File: config.mk
export PLATFORM = asap7
export DESIGN_NAME = sys_cmd_master_flat
export DESIGN_NICKNAME = d
export VERILOG_FILES = /design/src/rtl/sys_cmd_master_if.sv /design/src/rtl/sys_cmd_master.sv /design/src/flat_wrapper.sv
export SDC_FILE = /design/constraint.sdc
export NUM_CORES = 1
export LEC_CHECK = 0
export CELL_PAD_IN_SITES_DETAIL_PLACEMENT = 0
export CELL_PAD_IN_SITES_GLOBAL_PLACEMENT = 2
export CORE_ASPECT_RATIO = 1.5
export CORE_UTILIZATION = 30
export CORNER = WC
export CTS_CLUSTER_SIZE = 14
export DETAILED_ROUTE_END_ITERATION = 6
export DONT_BUFFER_PORTS = 1
export MAX_ROUTING_LAYER = M5
export PLACE_DENSITY = 0.73
export SLEW_MARGIN = 20
export SYNTH_ARGS = -nofsm -noshare
export SYNTH_HDL_FRONTEND = slang
export SYNTH_SLANG_ARGS = --single-unit
File: constraint.sdc
# times in ps, capacitances in fF
create_clock -name CLK -period 465 [get_ports CLK]
set_clock_uncertainty 20 [all_clocks]
set_input_delay 46.5 -clock CLK [delete_from_list [all_inputs] [get_ports CLK]]
set_output_delay 46.5 -clock CLK [all_outputs]
set_load 1 [all_outputs]
File: src/rtl/sys_cmd_master_if.sv
// Command / byte-stream bundle between the host-side command master,
// its requester, and the UART transmitter and receiver.
interface sys_cmd_master_if;
    // Command request from the host/test controller
    logic        CMD_VLD;
    logic        CMD_RDY;
    logic [1:0]  CMD_TYPE;
    logic [3:0]  CMD_ADDR;
    logic [7:0]  CMD_DATA;
    logic [7:0]  CMD_OPB;
    logic [3:0]  CMD_FUN;
    // Byte stream towards the UART transmitter
    logic [7:0]  TX_DATA;
    logic        TX_VLD;
    logic        TX_RDY;
    // Byte pulses from the UART receiver
    logic [7:0]  RX_DATA;
    logic        RX_VLD;
    // Completion report
    logic [15:0] RSP_DATA;
    logic        RSP_VLD;
    logic        RSP_TIMEOUT;
    logic        BUSY;

    modport master (
        input  CMD_VLD, CMD_TYPE, CMD_ADDR, CMD_DATA, CMD_OPB, CMD_FUN,
        input  TX_RDY, RX_DATA, RX_VLD,
        output CMD_RDY, TX_DATA, TX_VLD, RSP_DATA, RSP_VLD, RSP_TIMEOUT, BUSY
    );

    modport slave (
        output CMD_VLD, CMD_TYPE, CMD_ADDR, CMD_DATA, CMD_OPB, CMD_FUN,
        output TX_RDY, RX_DATA, RX_VLD,
        input  CMD_RDY, TX_DATA, TX_VLD, RSP_DATA, RSP_VLD, RSP_TIMEOUT, BUSY
    );
endinterface

File: src/rtl/sys_cmd_master.sv
// Host-side UART command initiator: frames one command into bytes for the
// UART transmitter, gathers 0/1/2 response bytes from the receiver and
// reports a 16-bit result or a per-byte timeout. All outputs are registered.
module sys_cmd_master #(
    parameter int TIMEOUT_CYC = 65535,
    parameter int CNT_W       = 16
) (
    input  logic              CLK,
    input  logic              RST,
    sys_cmd_master_if.master  bus
);

    typedef enum logic [1:0] {IDLE, SEND, WAIT_RSP, DONE} state_t;

    localparam logic [1:0]       T_WR     = 2'd0;
    localparam logic [1:0]       T_RD     = 2'd1;
    localparam logic [1:0]       T_ALU    = 2'd2;
    localparam logic [CNT_W-1:0] CNT_LAST = CNT_W'(TIMEOUT_CYC - 1);

    state_t           state_q, state_d;
    logic [7:0]       frame_q [4];
    logic [7:0]       frame_d [4];
    logic [1:0]       last_idx_q, last_idx_d;
    logic [1:0]       type_q, type_d;
    logic [1:0]       idx_q, idx_d;
    logic             rx_idx_q, rx_idx_d;
    logic [7:0]       rx_b0_q, rx_b0_d;
    logic [CNT_W-1:0] cnt_q, cnt_d;
    logic [7:0]       tx_data_q, tx_data_d;
    logic             tx_vld_q, tx_vld_d;
    logic             cmd_rdy_q, cmd_rdy_d;
    logic [15:0]      rsp_data_q, rsp_data_d;
    logic             rsp_vld_q, rsp_vld_d;
    logic             rsp_to_q, rsp_to_d;
    logic             busy_q, busy_d;

    logic accept;
    logic tx_fire;
    logic rx_last;

    assign accept  = (state_q == IDLE) && cmd_rdy_q && bus.CMD_VLD;
    assign tx_fire = tx_vld_q && bus.TX_RDY;
    // A read needs one response byte; ALU commands need two (LSB then MSB).
    assign rx_last = (type_q == T_RD) || rx_idx_q;

    // Next-state, frame/response bookkeeping and next values of every registered output
    always_comb begin
        state_d    = state_q;
        frame_d    = frame_q;
        last_idx_d = last_idx_q;
        type_d     = type_q;
        idx_d      = idx_q;
        rx_idx_d   = rx_idx_q;
        rx_b0_d    = rx_b0_q;
        cnt_d      = cnt_q;
        rsp_data_d = rsp_data_q;
        rsp_to_d   = 1'b0;

        unique case (state_q)
            IDLE: begin
                if (accept) begin
                    type_d  = bus.CMD_TYPE;
                    idx_d   = 2'd0;
                    state_d = SEND;
                    case (bus.CMD_TYPE)
                        T_WR: begin
                            frame_d[0] = 8'hAA;
                            frame_d[1] = {4'h0, bus.CMD_ADDR};
                            frame_d[2] = bus.CMD_DATA;
                            last_idx_d = 2'd2;
                        end
                        T_RD: begin
                            frame_d[0] = 8'hBB;
                            frame_d[1] = {4'h0, bus.CMD_ADDR};
                            last_idx_d = 2'd1;
                        end
                        T_ALU: begin
                            frame_d[0] = 8'hCC;
                            frame_d[1] = bus.CMD_DATA;
                            frame_d[2] = bus.CMD_OPB;
                            frame_d[3] = {4'h0, bus.CMD_FUN};
                            last_idx_d = 2'd3;
                        end
                        default: begin
                            frame_d[0] = 8'hDD;
                            frame_d[1] = {4'h0, bus.CMD_FUN};
                            last_idx_d = 2'd1;
                        end
                    endcase
                end
            end
            SEND: begin
                if (tx_fire) begin
                    if (idx_q == last_idx_q) begin
                        if (type_q == T_WR) begin
                            state_d    = DONE;
                            rsp_data_d = 16'h0000;
                        end else begin
                            state_d  = WAIT_RSP;
                            cnt_d    = '0;
                            rx_idx_d = 1'b0;
                        end
                    end else begin
                        idx_d = idx_q + 2'd1;
                    end
                end
            end
            WAIT_RSP: begin
                // A byte arriving on the terminal count still wins over the timeout.
                if (bus.RX_VLD) begin
                    cnt_d    = '0;
                    rx_idx_d = 1'b1;
                    if (!rx_idx_q) begin
                        rx_b0_d = bus.RX_DATA;
                    end
                    if (rx_last) begin
                        state_d    = DONE;
                        rsp_data_d = (type_q == T_RD) ? {8'h00, bus.RX_DATA}
                                                      : {bus.RX_DATA, rx_b0_q};
                    end
                end else if (cnt_q == CNT_LAST) begin
                    rsp_to_d = 1'b1;
                    state_d  = IDLE;
                end else begin
                    cnt_d = cnt_q + 1'b1;
                end
            end
            DONE: begin
                state_d = IDLE;
            end
            default: begin
                state_d = IDLE;
            end
        endcase

        // Outputs follow the state being entered so they line up with it.
        // The timeout pulse cycle keeps CMD_RDY low; acceptance opens one cycle later.
        tx_vld_d  = (state_d == SEND);
        tx_data_d = (state_d == SEND) ? frame_d[idx_d] : tx_data_q;
        cmd_rdy_d = (state_d == IDLE) && !rsp_to_d;
        busy_d    = (state_d != IDLE);
        rsp_vld_d = (state_d == DONE);
    end

    // State and output registers with synchronous active-low reset
    always_ff @(posedge CLK) begin
        if (!RST) begin
            state_q    <= IDLE;
            frame_q    <= '{default: 8'h00};
            last_idx_q <= 2'd0;
            type_q     <= 2'd0;
            idx_q      <= 2'd0;
            rx_idx_q   <= 1'b0;
            rx_b0_q    <= 8'h00;
            cnt_q      <= '0;
            tx_data_q  <= 8'h00;
            tx_vld_q   <= 1'b0;
            cmd_rdy_q  <= 1'b1;
            rsp_data_q <= 16'h0000;
            rsp_vld_q  <= 1'b0;
            rsp_to_q   <= 1'b0;
            busy_q     <= 1'b0;
        end else begin
            state_q    <= state_d;
            frame_q    <= frame_d;
            last_idx_q <= last_idx_d;
            type_q     <= type_d;
            idx_q      <= idx_d;
            rx_idx_q   <= rx_idx_d;
            rx_b0_q    <= rx_b0_d;
            cnt_q      <= cnt_d;
            tx_data_q  <= tx_data_d;
            tx_vld_q   <= tx_vld_d;
            cmd_rdy_q  <= cmd_rdy_d;
            rsp_data_q <= rsp_data_d;
            rsp_vld_q  <= rsp_vld_d;
            rsp_to_q   <= rsp_to_d;
            busy_q     <= busy_d;
        end
    end

    assign bus.CMD_RDY     = cmd_rdy_q;
    assign bus.TX_DATA     = tx_data_q;
    assign bus.TX_VLD      = tx_vld_q;
    assign bus.RSP_DATA    = rsp_data_q;
    assign bus.RSP_VLD     = rsp_vld_q;
    assign bus.RSP_TIMEOUT = rsp_to_q;
    assign bus.BUSY        = busy_q;

endmodule

File: src/flat_wrapper.sv
// flat-port wrapper written by rule: the top's interface ports become plain ports
module sys_cmd_master_flat 
#(
    parameter int TIMEOUT_CYC = 65535,
    parameter int CNT_W       = 16
)
  (CLK, RST, bus_CMD_VLD, bus_CMD_TYPE, bus_CMD_ADDR, bus_CMD_DATA, bus_CMD_OPB, bus_CMD_FUN, bus_TX_RDY, bus_RX_DATA, bus_RX_VLD, bus_CMD_RDY, bus_TX_DATA, bus_TX_VLD, bus_RSP_DATA, bus_RSP_VLD, bus_RSP_TIMEOUT, bus_BUSY);
  sys_cmd_master_if bus_i ();
  input  logic CLK;
  input  logic RST;
  input wire logic [$bits(bus_i.CMD_VLD)-1:0] bus_CMD_VLD;
  input wire logic [$bits(bus_i.CMD_TYPE)-1:0] bus_CMD_TYPE;
  input wire logic [$bits(bus_i.CMD_ADDR)-1:0] bus_CMD_ADDR;
  input wire logic [$bits(bus_i.CMD_DATA)-1:0] bus_CMD_DATA;
  input wire logic [$bits(bus_i.CMD_OPB)-1:0] bus_CMD_OPB;
  input wire logic [$bits(bus_i.CMD_FUN)-1:0] bus_CMD_FUN;
  input wire logic [$bits(bus_i.TX_RDY)-1:0] bus_TX_RDY;
  input wire logic [$bits(bus_i.RX_DATA)-1:0] bus_RX_DATA;
  input wire logic [$bits(bus_i.RX_VLD)-1:0] bus_RX_VLD;
  output wire logic [$bits(bus_i.CMD_RDY)-1:0] bus_CMD_RDY;
  output wire logic [$bits(bus_i.TX_DATA)-1:0] bus_TX_DATA;
  output wire logic [$bits(bus_i.TX_VLD)-1:0] bus_TX_VLD;
  output wire logic [$bits(bus_i.RSP_DATA)-1:0] bus_RSP_DATA;
  output wire logic [$bits(bus_i.RSP_VLD)-1:0] bus_RSP_VLD;
  output wire logic [$bits(bus_i.RSP_TIMEOUT)-1:0] bus_RSP_TIMEOUT;
  output wire logic [$bits(bus_i.BUSY)-1:0] bus_BUSY;
  assign bus_i.CMD_VLD = bus_CMD_VLD;
  assign bus_i.CMD_TYPE = bus_CMD_TYPE;
  assign bus_i.CMD_ADDR = bus_CMD_ADDR;
  assign bus_i.CMD_DATA = bus_CMD_DATA;
  assign bus_i.CMD_OPB = bus_CMD_OPB;
  assign bus_i.CMD_FUN = bus_CMD_FUN;
  assign bus_i.TX_RDY = bus_TX_RDY;
  assign bus_i.RX_DATA = bus_RX_DATA;
  assign bus_i.RX_VLD = bus_RX_VLD;
  assign bus_CMD_RDY = bus_i.CMD_RDY;
  assign bus_TX_DATA = bus_i.TX_DATA;
  assign bus_TX_VLD = bus_i.TX_VLD;
  assign bus_RSP_DATA = bus_i.RSP_DATA;
  assign bus_RSP_VLD = bus_i.RSP_VLD;
  assign bus_RSP_TIMEOUT = bus_i.RSP_TIMEOUT;
  assign bus_BUSY = bus_i.BUSY;
  sys_cmd_master #(.TIMEOUT_CYC(TIMEOUT_CYC), .CNT_W(CNT_W)) u_core (.CLK(CLK), .RST(RST), .bus(bus_i));
endmodule
==> key figures, run 1 <==
Logic synthesis
  • Post-Syn Nets: roughly 580
  • Number of instances in the synthesized netlist: around 540
  • Mean instance size in the synthesized netlist: between 0.1 and 0.15 um^2
  • Seq cells post-synth: 94
  • Cell variety after synth: 40
  • Post-synthesis instance area: approximately 70 um^2
  • Sequential cell area fraction in the yosys report: around 40%
  • Syn. warnings: 1

Timing
  • Setup tns final: -106 ps
  • Transition time at the pin with the least slew margin: about 160 ps
  • Least setup slack across all paths after layout: -12.3 ps
  • Setup-failing EPs final: 15
  • Final min period: 477 ps
  • Pins Over Slew Limit: 0
  • Max-slew headroom at the worst pin: ~49%
  • RSZ-0062 raised after global routing: true
  • Hold Violations, Final: 0
  • Tcrit/Tclk final: 103%
  • Fmax: ~2100 MHz

Clock network
  • Insertion delay to the later sink of the worst-skew pair: between 90 and 100 ps
  • Post-CTS clock slew at the launch and capture registers of the worst setup and hold paths: ~46 ps
  • Number of sinks driven by the clock tree: 94
  • Clock tree from TritonCTS: built
  • Clock Tree Root: BUFx4
  • Number of CTS-inserted buffers: 9
  • H-tree level count: 3
  • Maximum clock insertion buffer count: 2

Flow run
  • Number of maximum-capacitance constraint violations: 0

Global route
  • First-pass GRT wire length: 2560 um
  • Routing layer with the top usage in global route: M3
  • M4 Track Usage GR: between 2 and 2.5%
  • Gr usage total: a little under 9%
  • Largest net degree at the start of global routing: 50
  • Total congestion overflow after global routing: 0
  • Vias in the first global route: about 5,100
  • Fraction of M2 tracks used by global routing: a little over an eighth
  • M3 usage in global routing: 15.4%

Die
  • Y dimension of the die: approximately 21 um
  • Starting density of the core: a little under a third
  • IO Pins: between 60 and 70
  • Die area: approximately 300 um^2
  • Num rows: 68
  • Die X-Extent: approximately 14 um
  • Core box area: 227 um^2

Setup path
  • Sequence of cells on the critical path: OR5x1 -> OR4x1 -> OA21x2 -> OR3x2 -> AO21x1 -> AOI221x1
  • Delay of the slowest critical-path stage: 88 ps
  • Worst path slowest cell: DFFHQNx1
  • Required time reported for the critical path endpoint: approximately 520 ps
  • CP Max Fanout: 8
  • Data arrival, critical path: roughly 530 ps
  • Setup Crit Path Kind: reg -> reg
  • Buffers & Inverters on Critical Path: 0
  • Type of element capturing the critical path: flip-flop
  • Family with the most delay on the worst path: simple AND/OR/NAND/NOR gates
  • Startpoint kind of the worst setup timing path: flip-flop

Status
  • Result of the run: finished with violations
  • Failing checks: negative setup slack

Detailed routing
  • Vias per std cell: ~6.5
  • Number of search-and-repair iterations in the first detailed-routing pass: 5
  • Post-DR wirelength/cell: approximately 2.1 um
  • Count of nets left with antenna violations after detail routing: 0
  • Total vias in the final route: around 5,200
  • Number of design-rule violations left by the first detailed-router iteration: 80
  • DR DRC count: 0
  • Detailed-route wire length: roughly 1700 um

Placement
  • Placed inst area: 74.5 um^2
  • Routability congestion estimate from global placement: between 0.5 and 0.6
  • Post-detailed-placement half-perimeter wirelength: 1170 um
  • Port buffer count: 0

Finish
  • Fin area: 85.0 um^2
  • Antenna diode instance count: 0
  • Filler instances: between 1,000 and 1,500
  • Post-layout util: between 30 and 40%
  • Layout Nets: approximately 710
  • Area used by sequential logic in the layout: ~27 um^2
  • Share of post-route cells with drive strength above 1: 49.0%
  • Area of the multi-input gates: 35.6 um^2
  • Area added between synthesis and finish: 21.9%

Power and ir drop
  • Leak Pwr: approximately 1100 nW
  • Maximum vdd drop: approximately 1.5 mV
  • Areal power density over the cells: around 5000 nW/um^2

Hold path
  • Kind of path behind the tightest hold check: in -> reg
## what timing repair did
item                                    in CTS  in global routing
hold buffers                                92                  8
setup buffers                                1                  3
hold endpoints to repair                    77                 13
gates resized for setup                      2                 10
pin swaps                                   12                  8
endpoints found under the setup margin      24                 43
## report_power, final
part / switching (mW) / internal, mW
logic: 0.0438 / 0.0457
registers: 0.00491 / 0.202
clock network: 0.0687 / 0.0588
total: 0.117 / 0.307
## path summary, 6_finish.rpt
check / startpoint / to / slack, ps / cells past startpoint
max: u_core.cnt_q[5] / u_core.bus.TX_DATA[4] / -12 / 6
min: bus_CMD_DATA[2] / u_core.frame_q[10] / 4 / 5
max reg2reg: u_core.cnt_q[5] / u_core.bus.TX_DATA[4] / -12 / 6
min reg2reg: u_core.frame_q[31] / u_core.frame_q[31] / 61 / 1
## per-layer routing
layer  routed length [um]  share of wire (%)
M7                      0                  0
M6                      0                  0
M5                     38                2.3
M4                    111                6.7
M3                    903                 54
M2                    609                 37
## through the flow
stage / total power [mW] / cells / worst slack (ps) / hold slack [ps]
3_3_place_gp: 0.289 / 687 / -4.80 / 41.2
4_1_cts: 0.424 / 796 / -13.2 / 0.0859
2_1_floorplan: 0.279 / 542 / -57.0 / 31.5
3_5_place_dp: 0.289 / 687 / -9.08 / 41.9
6_report: 0.425 / 809 / -12.3 / 4.43
5_1_grt: 0.437 / 809 / -24.7 / 0.380
## final cells by class
cell class	instances	share of cell area [%]
clock buffers	12	1.97
clock inverters	4	0.480
inverters	59	3.09
multi-input cells	337	42.0
flip-flops and latches	94	32.3
well taps	136	4.67
repair buffers	167	15.6
## layout by cell type, fill, tap and decap left out, drive strengths merged
master | Yosys | routed
OAI21 | 15 | 15
AOI21 | 11 | 11
OR3 | 14 | 14
XOR2 | 6 | 6
AO211 | 1 | 1
XNOR2 | 3 | 3
AO221 | 6 | 6
AND5 | 1 | 1
NOR2 | 20 | 20
AO222 | 4 | 4
AO21 | 39 | 39
AOI211 | 1 | 1
AO31 | 1 | 1
OR5 | 4 | 4
NAND3 | 1 | 1
NOR3 | 3 | 3
AO32 | 2 | 2
DFFHQN | 94 | 94
AOI221 | 5 | 5
OAI22 | 1 | 1
OR2 | 7 | 7
NAND2 | 38 | 38
OA22 | 2 | 2
OA21 | 29 | 29
AND4 | 11 | 11
OA31 | 1 | 1
OA211 | 39 | 39
BUF | 52 | 179
AND3 | 21 | 21
INV | 59 | 63
AND2 | 44 | 44
OR4 | 7 | 7
## state kept, by name, summed over array words and instances, names as in the netlist, 2 cells and up
name                 cells
u_core.frame_q          32
u_core.bus.RSP_DATA     16
u_core.cnt_q            16
u_core.bus.TX_DATA       8
u_core.rx_b0_q           8
u_core.idx_q             2
u_core.last_idx_q        2
u_core.state_q           2
u_core.type_q            2
## worst min-delay path, stage by stage
cell	delay, ps
NAND2x1	9
OA211x2	32
AO21x1	25
BUFx2	28
NOR2x1	11
## cell families after synthesis
group	Yosys count	synth area share, %
XOR/XNOR	9	2.07
AND/OR/NAND/NOR	171	22.7
buffers and inverters	111	9.94
AO/OA/AOI/OAI	157	25.9
flip-flops	94	39.3
## cells in the mapped netlist (all sizes together)
cell type / n / area (um^2)
XOR2: 6 / 0.962
OAI21: 15 / 1.75
OR5: 4 / 0.481
BUF: 52 / 4.33
AOI21: 11 / 1.28
AOI221: 5 / 1.02
AO221: 6 / 0.875
OR4: 7 / 0.714
AOI211: 1 / 0.175
AO211: 1 / 0.233
NOR3: 3 / 0.481
AO222: 4 / 0.700
NAND2: 38 / 3.32
XNOR2: 3 / 0.481
AO32: 2 / 0.233
OA211: 39 / 4.55
AND2: 44 / 3.94
AO31: 1 / 0.233
AO21: 39 / 3.41
OA31: 1 / 0.219
NOR2: 20 / 1.75
OA22: 2 / 0.292
NAND3: 1 / 0.160
AND5: 1 / 0.117
INV: 59 / 2.60
DFFHQN: 94 / 27.4
AND3: 21 / 1.84
OA21: 29 / 2.96
OR2: 7 / 0.671
OR3: 14 / 1.22
OAI22: 1 / 0.146
AND4: 11 / 1.12
(Power assumes the default switching activity.)
==> inputs of run 2 (changes only) <==
--- a/config.mk
+++ b/config.mk
@@ -7,7 +7,7 @@
 export LEC_CHECK = 0
 export CELL_PAD_IN_SITES_DETAIL_PLACEMENT = 0
 export CELL_PAD_IN_SITES_GLOBAL_PLACEMENT = 2
-export CORE_ASPECT_RATIO = 1.5
+export CORE_ASPECT_RATIO = 0.5
 export CORE_UTILIZATION = 30
 export CORNER = WC
 export CTS_CLUSTER_SIZE = 14
==> constraint.sdc (replaced) <==
# times in ps, capacitances in fF
create_clock -name CLK -period 430 [get_ports CLK]
set_clock_uncertainty 20 [all_clocks]
set_input_delay 43 -clock CLK [delete_from_list [all_inputs] [get_ports CLK]]
set_output_delay 43 -clock CLK [all_outputs]
set_load 1 [all_outputs]
==> run 2 against run 1 <==
  * The flow still finishes with violations (negative setup slack)
  * Total power is 13% higher
  * Utilization is 0.56 points lower
  * Maximum frequency up 0.56%
  * Clock power up 22%
  * Global-route usage down 0.37 points
  * Sequential power up 9%
  * Sequential share of layout area rose by 0.59 points
  * Wire length shrank 4.9%
  * Cell count is 8.8% lower
  * Largest cell class unchanged
==> key figures, run 2 (synthesized netlist as in run 1, its figures left out) <==
Timing
  • Fmax: 2110 MHz (+0.56%)
  • Hold Violations, Final: 0 (unchanged)
  • Max-slew headroom at the worst pin: 49.5% (+0.56 points)
  • Tcrit/Tclk final: 110% (+7.7 points)
  • RSZ-0062 raised after global routing: true
  • Least setup slack across all paths after layout: -44.6 ps (-32.4 ps)
  • Final min period: 475 ps (-2.64 ps)
  • Pins Over Slew Limit: 0 (unchanged)
  • Transition time at the pin with the least slew margin: 161 ps (-1.80 ps)
  • Setup-failing EPs final: 41 (+26)

Placement
  • Port buffer count: 0 (unchanged)
  • Placed inst area: 75.8 um^2 (+1.7%)
  • Post-detailed-placement half-perimeter wirelength: 1110 um (-5.2%)
  • Routability congestion estimate from global placement: 0.574 (-1.9%)
  • Setup slack at placement: -46.8 ps (-37.8 ps)

Global route
  • Vias in the first global route: 4,686 (-7.6%)
  • Gr usage total: 8.41% (-0.37 points)
  • Total congestion overflow after global routing: 0 (unchanged)
  • Largest net degree at the start of global routing: 51 (+2.0%)
  • First-pass GRT wire length: 2440 um (-4.7%)

Finish
  • Flip-flop count of the largest register, all copies and words added: 32 (unchanged)
  • Post-layout util: 36.9% (-0.56 points)
  • Fin area: 83.4 um^2 (-1.8%)
  • Commonest non-fill, non-tap cells in the layout: 116 x BUFx2, 94 x DFFHQNx1, 56 x INVx1, 41 x AND2x2, 39 x OA211x2
  • Register ranked first by flip-flop count: u_core.frame_q
  • Share of post-route cells with drive strength above 1: 48.5% (-0.55 points)
  • Leading cell type in the layout, fill and taps excluded: BUFx2
  • Area added between synthesis and finish: 19.8%
  • Layout Nets: 694 (-1.8%)
  • Antenna diode instance count: 0 (unchanged)

Die
  • Core box area: 226 um^2 (-0.32%)
  • Y dimension of the die: 12.8 um (-38%)
  • Num rows: 39 (-43%)
  • Starting density of the core: 30.8% (+0.099 points)
  • IO Pins: 68 (unchanged)
  • Die X-Extent: 23.6 um (+63%)
  • Die area: 301 um^2 (+0.82%)

Flow run
  • Number of maximum-capacitance constraint violations: 0 (unchanged)

Setup path
  • Startpoint kind of the worst setup timing path: flip-flop
  • Setup Crit Path Kind: reg -> reg
  • Crit. Startpoint: u_core.cnt_q[5]
  • Family with the most delay on the worst path: simple AND/OR/NAND/NOR gates
  • Crit Reg-Reg Startpoint: u_core.cnt_q[5]
  • Data arrival, critical path: 517 ps (-18 ps)
  • Delay of the slowest critical-path stage: 82 ps (-6 ps)
  • Required time reported for the critical path endpoint: 472 ps (-50 ps)
  • Type of element capturing the critical path: flip-flop
  • Buffers & Inverters on Critical Path: 1 (+1)
  • Worst path slowest cell: DFFHQNx1
  • CP Max Fanout: 6 (-2)
  • Sequence of cells on the critical path: OR5x1 -> OR4x1 -> OA21x2 -> BUFx6f -> NOR3x2 -> AND3x1 -> AO221x1

Detailed routing
  • Number of search-and-repair iterations in the first detailed-routing pass: 4 (-1)
  • DR DRC count: 0 (unchanged)
  • Total vias in the final route: 5,159 (-1.5%)
  • Number of design-rule violations left by the first detailed-router iteration: 130 (+63%)
  • Detailed-route wire length: 1580 um (-4.9%)
  • Post-DR wirelength/cell: 2.14 um (+4.3%)
  • Vias per std cell: 6.99 (+8.0%)
  • Count of nets left with antenna violations after detail routing: 0 (unchanged)

Power and ir drop
  • Leak Pwr: 1150 nW (+1.5%)
  • Maximum vdd drop: 3.60 mV (+130%)
  • Overall power after layout: 0.481 mW (+13%)
  • Areal power density over the cells: 5760 nW/um^2 (+15%)

Clock network
  • Post-CTS clock slew at the launch and capture registers of the worst setup and hold paths: 27 ps (-19 ps)
  • H-tree level count: 3 (unchanged)
  • Maximum clock insertion buffer count: 2 (unchanged)
  • Number of sinks driven by the clock tree: 94 (unchanged)
  • Clock Tree Root: BUFx8
  • Clock tree from TritonCTS: built
  • Number of CTS-inserted buffers: 9 (unchanged)
  • Insertion delay to the later sink of the worst-skew pair: 82 ps (-17 ps)

Hold path
  • HP Start: bus_RX_VLD
  • Kind of path behind the tightest hold check: in -> reg

Status
  • Failing checks: negative setup slack
  • Result of the run: finished with violations
-- run 2: cell count changes in the layout (fill, tap and decap cells not counted), sizes merged --
| cell | delta |
|---|---|
| BUF | -13 |
-- run 2: final timing paths --
kind | end | slack [ps] | depth (start not counted)
setup / recovery | u_core.bus.TX_DATA[5] | -45 | 7
hold / removal | u_core.cnt_q[0] | 4 | 4
setup reg to reg | u_core.bus.TX_DATA[5] | -45 | 7
hold reg to reg | u_core.frame_q[31] | 59 | 1
-- run 2: tightest hold or removal path: stages --
cell,delay (ps)
BUFx2,20
BUFx2,24
OR3x1,24
AOI21x1,13
-- run 2: report_power, final --
group	total (mW)	leakage, nW	internal (mW)	switching [mW]
clock network	0.156	47.9	0.0794	0.0766
registers	0.226	245	0.220	0.00533
logic	0.0986	854	0.0502	0.0475
total	0.481	1150	0.350	0.129
-- run 2: per-stage QoR --
stage          std cells  setup TNS, ps  hold WS [ps]
2_1_floorplan        542          -2068          28.0
3_3_place_gp         668          -1325          30.9
3_5_place_dp         668          -1342          30.9
4_1_cts              727          -1170         0.354
5_1_grt              738          -1711         0.252
6_report             738          -1176          4.38
-- run 2: metal layers --
layer	global-route usage, %	up-vias	routed length (um)
M2	15.3	2840	705
M7	-	-	0
M1	-	2072	-
M3	12.0	195	719
M4	2.76	52	110
M5	1.57	0	46
M6	-	0	0
-- run 2: area by class of cell --
class	instances	area (um^2)
fillers	1106	143
multi-input cells	337	36.1
flip-flops and latches	94	27.4
repair buffers	154	12.5
inverters	59	2.62
well taps	78	2.27
clock buffers	12	2.10
clock inverters	4	0.437
-- run 2: timing repair --
| item | in CTS | in global routing |
|---|---|---|
| endpoints found under the setup margin | 47 | 48 |
| resized for setup | 14 | 8 |
| hold buffers | 36 | 1 |
| hold endpoints to repair | 64 | 1 |
| pin swaps | 22 | 10 |
| setup buffers | 7 | 8 |
==> inputs of run 3 (changes only) <==
--- a/config.mk
+++ b/config.mk
@@ -5,6 +5,7 @@
 export SDC_FILE = /design/constraint.sdc
 export NUM_CORES = 1
 export LEC_CHECK = 0
+export ABC_AREA = 1
 export CELL_PAD_IN_SITES_DETAIL_PLACEMENT = 0
 export CELL_PAD_IN_SITES_GLOBAL_PLACEMENT = 2
 export CORE_ASPECT_RATIO = 0.5
==> constraint.sdc (replaced) <==
# times in ps, capacitances in fF
create_clock -name CLK -period 430 [get_ports CLK]
set_clock_uncertainty 20 [all_clocks]
set_input_delay 64.5 -clock CLK [delete_from_list [all_inputs] [get_ports CLK]]
set_output_delay 64.5 -clock CLK [all_outputs]
set_load 1 [all_outputs]
==> run 3 against run 2 <==
  * Total power is 3.7% higher
  * Largest power group unchanged
  * Clock-buffer cell count is 3 higher
  * Critical path depth is 2 higher
  * Non-clock buffer count is 42 lower
  * Flip-flop and latch count stayed put
  * The run still ends with negative setup slack unresolved
  * First-iteration DRC count is 32% lower
  * Wire length is 1.3% higher
  * Worst hold slack hardly changed
  * Sequential share of layout area is 1.6 points lower
  * Sequential power hardly changed
==> key figures, run 3 <==
Power and ir drop
  • Maximum vdd drop: 1.81 mV (-50%)
  • Areal power density over the cells: 5690 nW/um^2 (-1.3%)
  • Flop pwr share: 45.5% (-1.5 points)
  • Leak Pwr: 1170 nW (+2.2%)
  • Internal cell power: 0.358 mW (+2.3%)
  • Clk pwr share: 32.7% (+0.2 points)
  • Fraction of power consumed by combinational cells: 21.9% (+1.4 points)
  • Net switching component of the power: 0.139 mW (+7.7%)
  • Overall power after layout: 0.499 mW (+3.7%)
  • Net switching fraction of the power: 28.0% (+1.0 points)

Logic synthesis
  • Top cells by count, synth: 94 x DFFHQNx1, 75 x NOR2x1, 56 x AND2x2, 47 x INVx1, 44 x OAI21x1
  • Post-synthesis simple-gate area fraction: 30.0% (+7.3 points)
  • Adder-cell area share of the yosys netlist: 0% (unchanged)
  • Mean instance size in the synthesized netlist: 0.130 um^2 (+1.0%)
  • Cell variety after synth: 35 (-13%)
  • Number of instances in the synthesized netlist: 577 (+6.5%)
  • Post-synth top area cell: DFFHQNx1
  • Dominant register cell in the synthesized netlist: DFFHQNx1
  • Post-synthesis instance area: 74.9 um^2 (+7.6%)
  • Combinational family with the most area after synthesis: simple AND/OR/NAND/NOR gates
  • Top cells by area in the synthesized netlist: DFFHQNx1 37%, NOR2x1 8.8%, OAI21x1 6.8%
  • Share of synthesized registers carrying an async set or reset: 0% (unchanged)
  • Post-Syn Nets: 616 (+6.0%)
  • Syn. warnings: 1 (unchanged)
  • Sequential cell area fraction in the yosys report: 36.6% (-2.8 points)
  • Share of the synthesized area in compound gates (AO/OA/AOI/OAI): 24.4% (-1.5 points)
  • Yosys top cell area share: 36.6% (-2.8 points)
  • Area share of xor/xnor cells in the synthesized design: 0.642% (-1.4 points)
  • Most common cell in the synthesized netlist: DFFHQNx1
  • Seq cells post-synth: 94 (unchanged)

Clock network
  • H-tree level count: 3 (unchanged)
  • Post-CTS clock slew at the launch and capture registers of the worst setup and hold paths: 27 ps (about the same)
  • Number of CTS-inserted buffers: 9 (unchanged)
  • Number of sinks driven by the clock tree: 94 (unchanged)
  • Maximum clock insertion buffer count: 2 (unchanged)
  • Insertion delay to the later sink of the worst-skew pair: 80 ps (-2 ps)
  • Clock tree from TritonCTS: built
  • Clock Tree Root: BUFx8

Placement
  • Post-detailed-placement half-perimeter wirelength: 1190 um (+7.1%)
  • Port buffer count: 0 (unchanged)
  • Routability congestion estimate from global placement: 0.602 (+4.8%)
  • Placed inst area: 81.7 um^2 (+7.8%)

Die
  • Core box area: 247 um^2 (+9.1%)
  • Y dimension of the die: 13.2 um (+3.1%)
  • Num rows: 41 (+5.1%)
  • Die area: 321 um^2 (+6.6%)
  • Starting density of the core: 30.4% (-0.43 points)
  • IO Pins: 68 (unchanged)
  • Die X-Extent: 24.4 um (+3.4%)

Hold path
  • Kind of path behind the tightest hold check: in -> reg

Timing
  • Setup-failing EPs final: 18 (-56%)
  • Hold Violations, Final: 0 (unchanged)
  • Final min period: 440 ps (-35.1 ps)
  • Transition time at the pin with the least slew margin: 195 ps (+33.7 ps)
  • RSZ-0062 raised after global routing: true
  • Least setup slack across all paths after layout: -9.53 ps (+35.1 ps)
  • Fmax: 2280 MHz (+8.0%)
  • Tcrit/Tclk final: 102% (-8.2 points)
  • Pins Over Slew Limit: 0 (unchanged)
  • Max-slew headroom at the worst pin: 39.0% (-11 points)

Detailed routing
  • Vias per std cell: 6.63 (-5.1%)
  • Number of search-and-repair iterations in the first detailed-routing pass: 4 (unchanged)
  • Post-DR wirelength/cell: 2.14 um (-0.36%)
  • Total vias in the final route: 4,976 (-3.5%)
  • Number of design-rule violations left by the first detailed-router iteration: 89 (-32%)
  • Count of nets left with antenna violations after detail routing: 0 (unchanged)
  • Detailed-route wire length: 1600 um (+1.3%)
  • DR DRC count: 0 (unchanged)

Finish
  • Fin area: 87.7 um^2 (+5.0%)
  • Commonest non-fill, non-tap cells in the layout: 94 x DFFHQNx1, 80 x BUFx2, 70 x NOR2x1, 55 x AND2x2, 45 x INVx1
  • Flip-flop count of the largest register, all copies and words added: 32 (unchanged)
  • Area added between synthesis and finish: 17.0%
  • Layout Nets: 702 (+1.2%)
  • Register ranked first by flip-flop count: u_core.frame_q
  • Leading cell type in the layout, fill and taps excluded: DFFHQNx1
  • Share of post-route cells with drive strength above 1: 35.5% (-13 points)
  • Antenna diode instance count: 0 (unchanged)

Setup path
  • Data arrival, critical path: 478 ps (-39 ps)
  • Worst path slowest cell: DFFHQNx1
  • CP Max Fanout: 8 (+2)
  • Startpoint kind of the worst setup timing path: flip-flop
  • Delay of the slowest critical-path stage: 94 ps (+12 ps)
  • Setup slack of the most critical reg-to-reg path: -10 ps (+35 ps)
  • Sequence of cells on the critical path: AND2x2 -> NAND2x2 -> OAI21x1 -> INVx8 -> OAI21x1 -> BUFx2 -> AOI21x1 -> NOR2x1 -> AOI21x1
  • Required time reported for the critical path endpoint: 468 ps (-4 ps)
  • Setup Crit Path Kind: reg -> reg
  • Type of element capturing the critical path: flip-flop

Status
  • Failing checks: negative setup slack
  • Result of the run: finished with violations

Global route
  • Largest net degree at the start of global routing: 63 (+24%)
  • Vias in the first global route: 4,526 (-3.4%)
  • Total congestion overflow after global routing: 0 (unchanged)
  • Gr usage total: 8.09% (-0.32 points)
  • First-pass GRT wire length: 2490 um (+1.9%)

Flow run
  • Number of maximum-capacitance constraint violations: 0 (unchanged)
-- run 3: cell types whose count changed in the layout (fill, tap and decap cells not counted), sizes merged, moves of 8 or more --
cell	before	now
NOR2	20	82
BUF	166	127
AOI21	11	42
OA211	39	10
OAI21	15	44
OA21	29	4
NAND3	1	20
AND2	44	57
OR3	14	1
AOI22	0	12
AND4	11	0
INV	63	55
-- run 3: final timing paths --
check	startpoint	to	cells past startpoint
setup reg to reg	u_core.state_q[1]	u_core.bus.TX_DATA[1]	9
setup / recovery	u_core.state_q[1]	u_core.bus.TX_DATA[1]	9
hold reg to reg	u_core.bus.RSP_DATA[7]	u_core.bus.RSP_DATA[7]	1
hold / removal	bus_CMD_OPB[4]	u_core.frame_q[12]	3
-- run 3: cells by family after synthesis --
family / Yosys count
DFF: 94
and+or+nand+nor: 230
AOI/OAI and AO/OA: 159
buffers and inverters: 91
xor gates and xnor gates: 3
-- run 3: area by class of cell --
| class | instances | area (um^2) |
|---|---|---|
| fillers | 1184 | 159 |
| multi-input cells | 392 | 42.3 |
| flip-flops and latches | 94 | 27.4 |
| repair buffers | 112 | 10.2 |
| inverters | 54 | 2.74 |
| clock buffers | 15 | 2.60 |
| well taps | 82 | 2.39 |
| clock inverters | 1 | 0.0729 |
-- run 3: repair_timing --
action | 4_1_cts | 5_1_grt
hold buffers | 12 | 0
gates cloned | 1 | 1
setup buffers | 5 | 6
endpoints found under the setup margin | 29 | 47
pin swaps | 10 | 17
endpoints found under the hold margin | 66 | 0
-- run 3: power groups by stage --
stage / registers, mW / clock network, mW / logic, mW
6_report: 0.227 / 0.163 / 0.109
5_1_grt: 0.227 / 0.172 / 0.116
4_1_cts: 0.227 / 0.166 / 0.108
3_5_place_dp: 0.234 / 0 / 0.102
3_3_place_gp: 0.234 / 0 / 0.101
2_1_floorplan: 0.234 / 0 / 0.0873
-- run 3: through the flow --
| step | TNS (ps) | utilization, % | std cells | setup WS, ps | hold slack [ps] |
|---|---|---|---|---|---|
| finish | -69.2 | 35.5 | 750 | -9.53 | 4.38 |
| floorplan | -966 | - | 577 | -35.4 | 54.2 |
| global route | -617 | 35.5 | 750 | -24.4 | 0.510 |
| detailed placement | -124 | 33.1 | 709 | -14.9 | 56.8 |
| global placement | -85.9 | 33.1 | 709 | -12.6 | 57.4 |
| CTS | -86.2 | 34.8 | 743 | -11.5 | 0.249 |
-- run 3: layer usage --
metal  track usage, %  vias to the layer above  routed length, um
M4               2.91                       54                155
M2               16.3                     2658                765
M3               9.81                      204                623
M6                  -                        0                  0
M7                  -                        -                  0
M1                  -                     2060                  -
M5               1.73                        0                 57
-- run 3: worst max-delay path, delay by kind of cell (launching register included) --
family	cells	cell delay, ps
flops	1	94
compound gates	4	122
simple gates	3	112
buf+inv	2	67
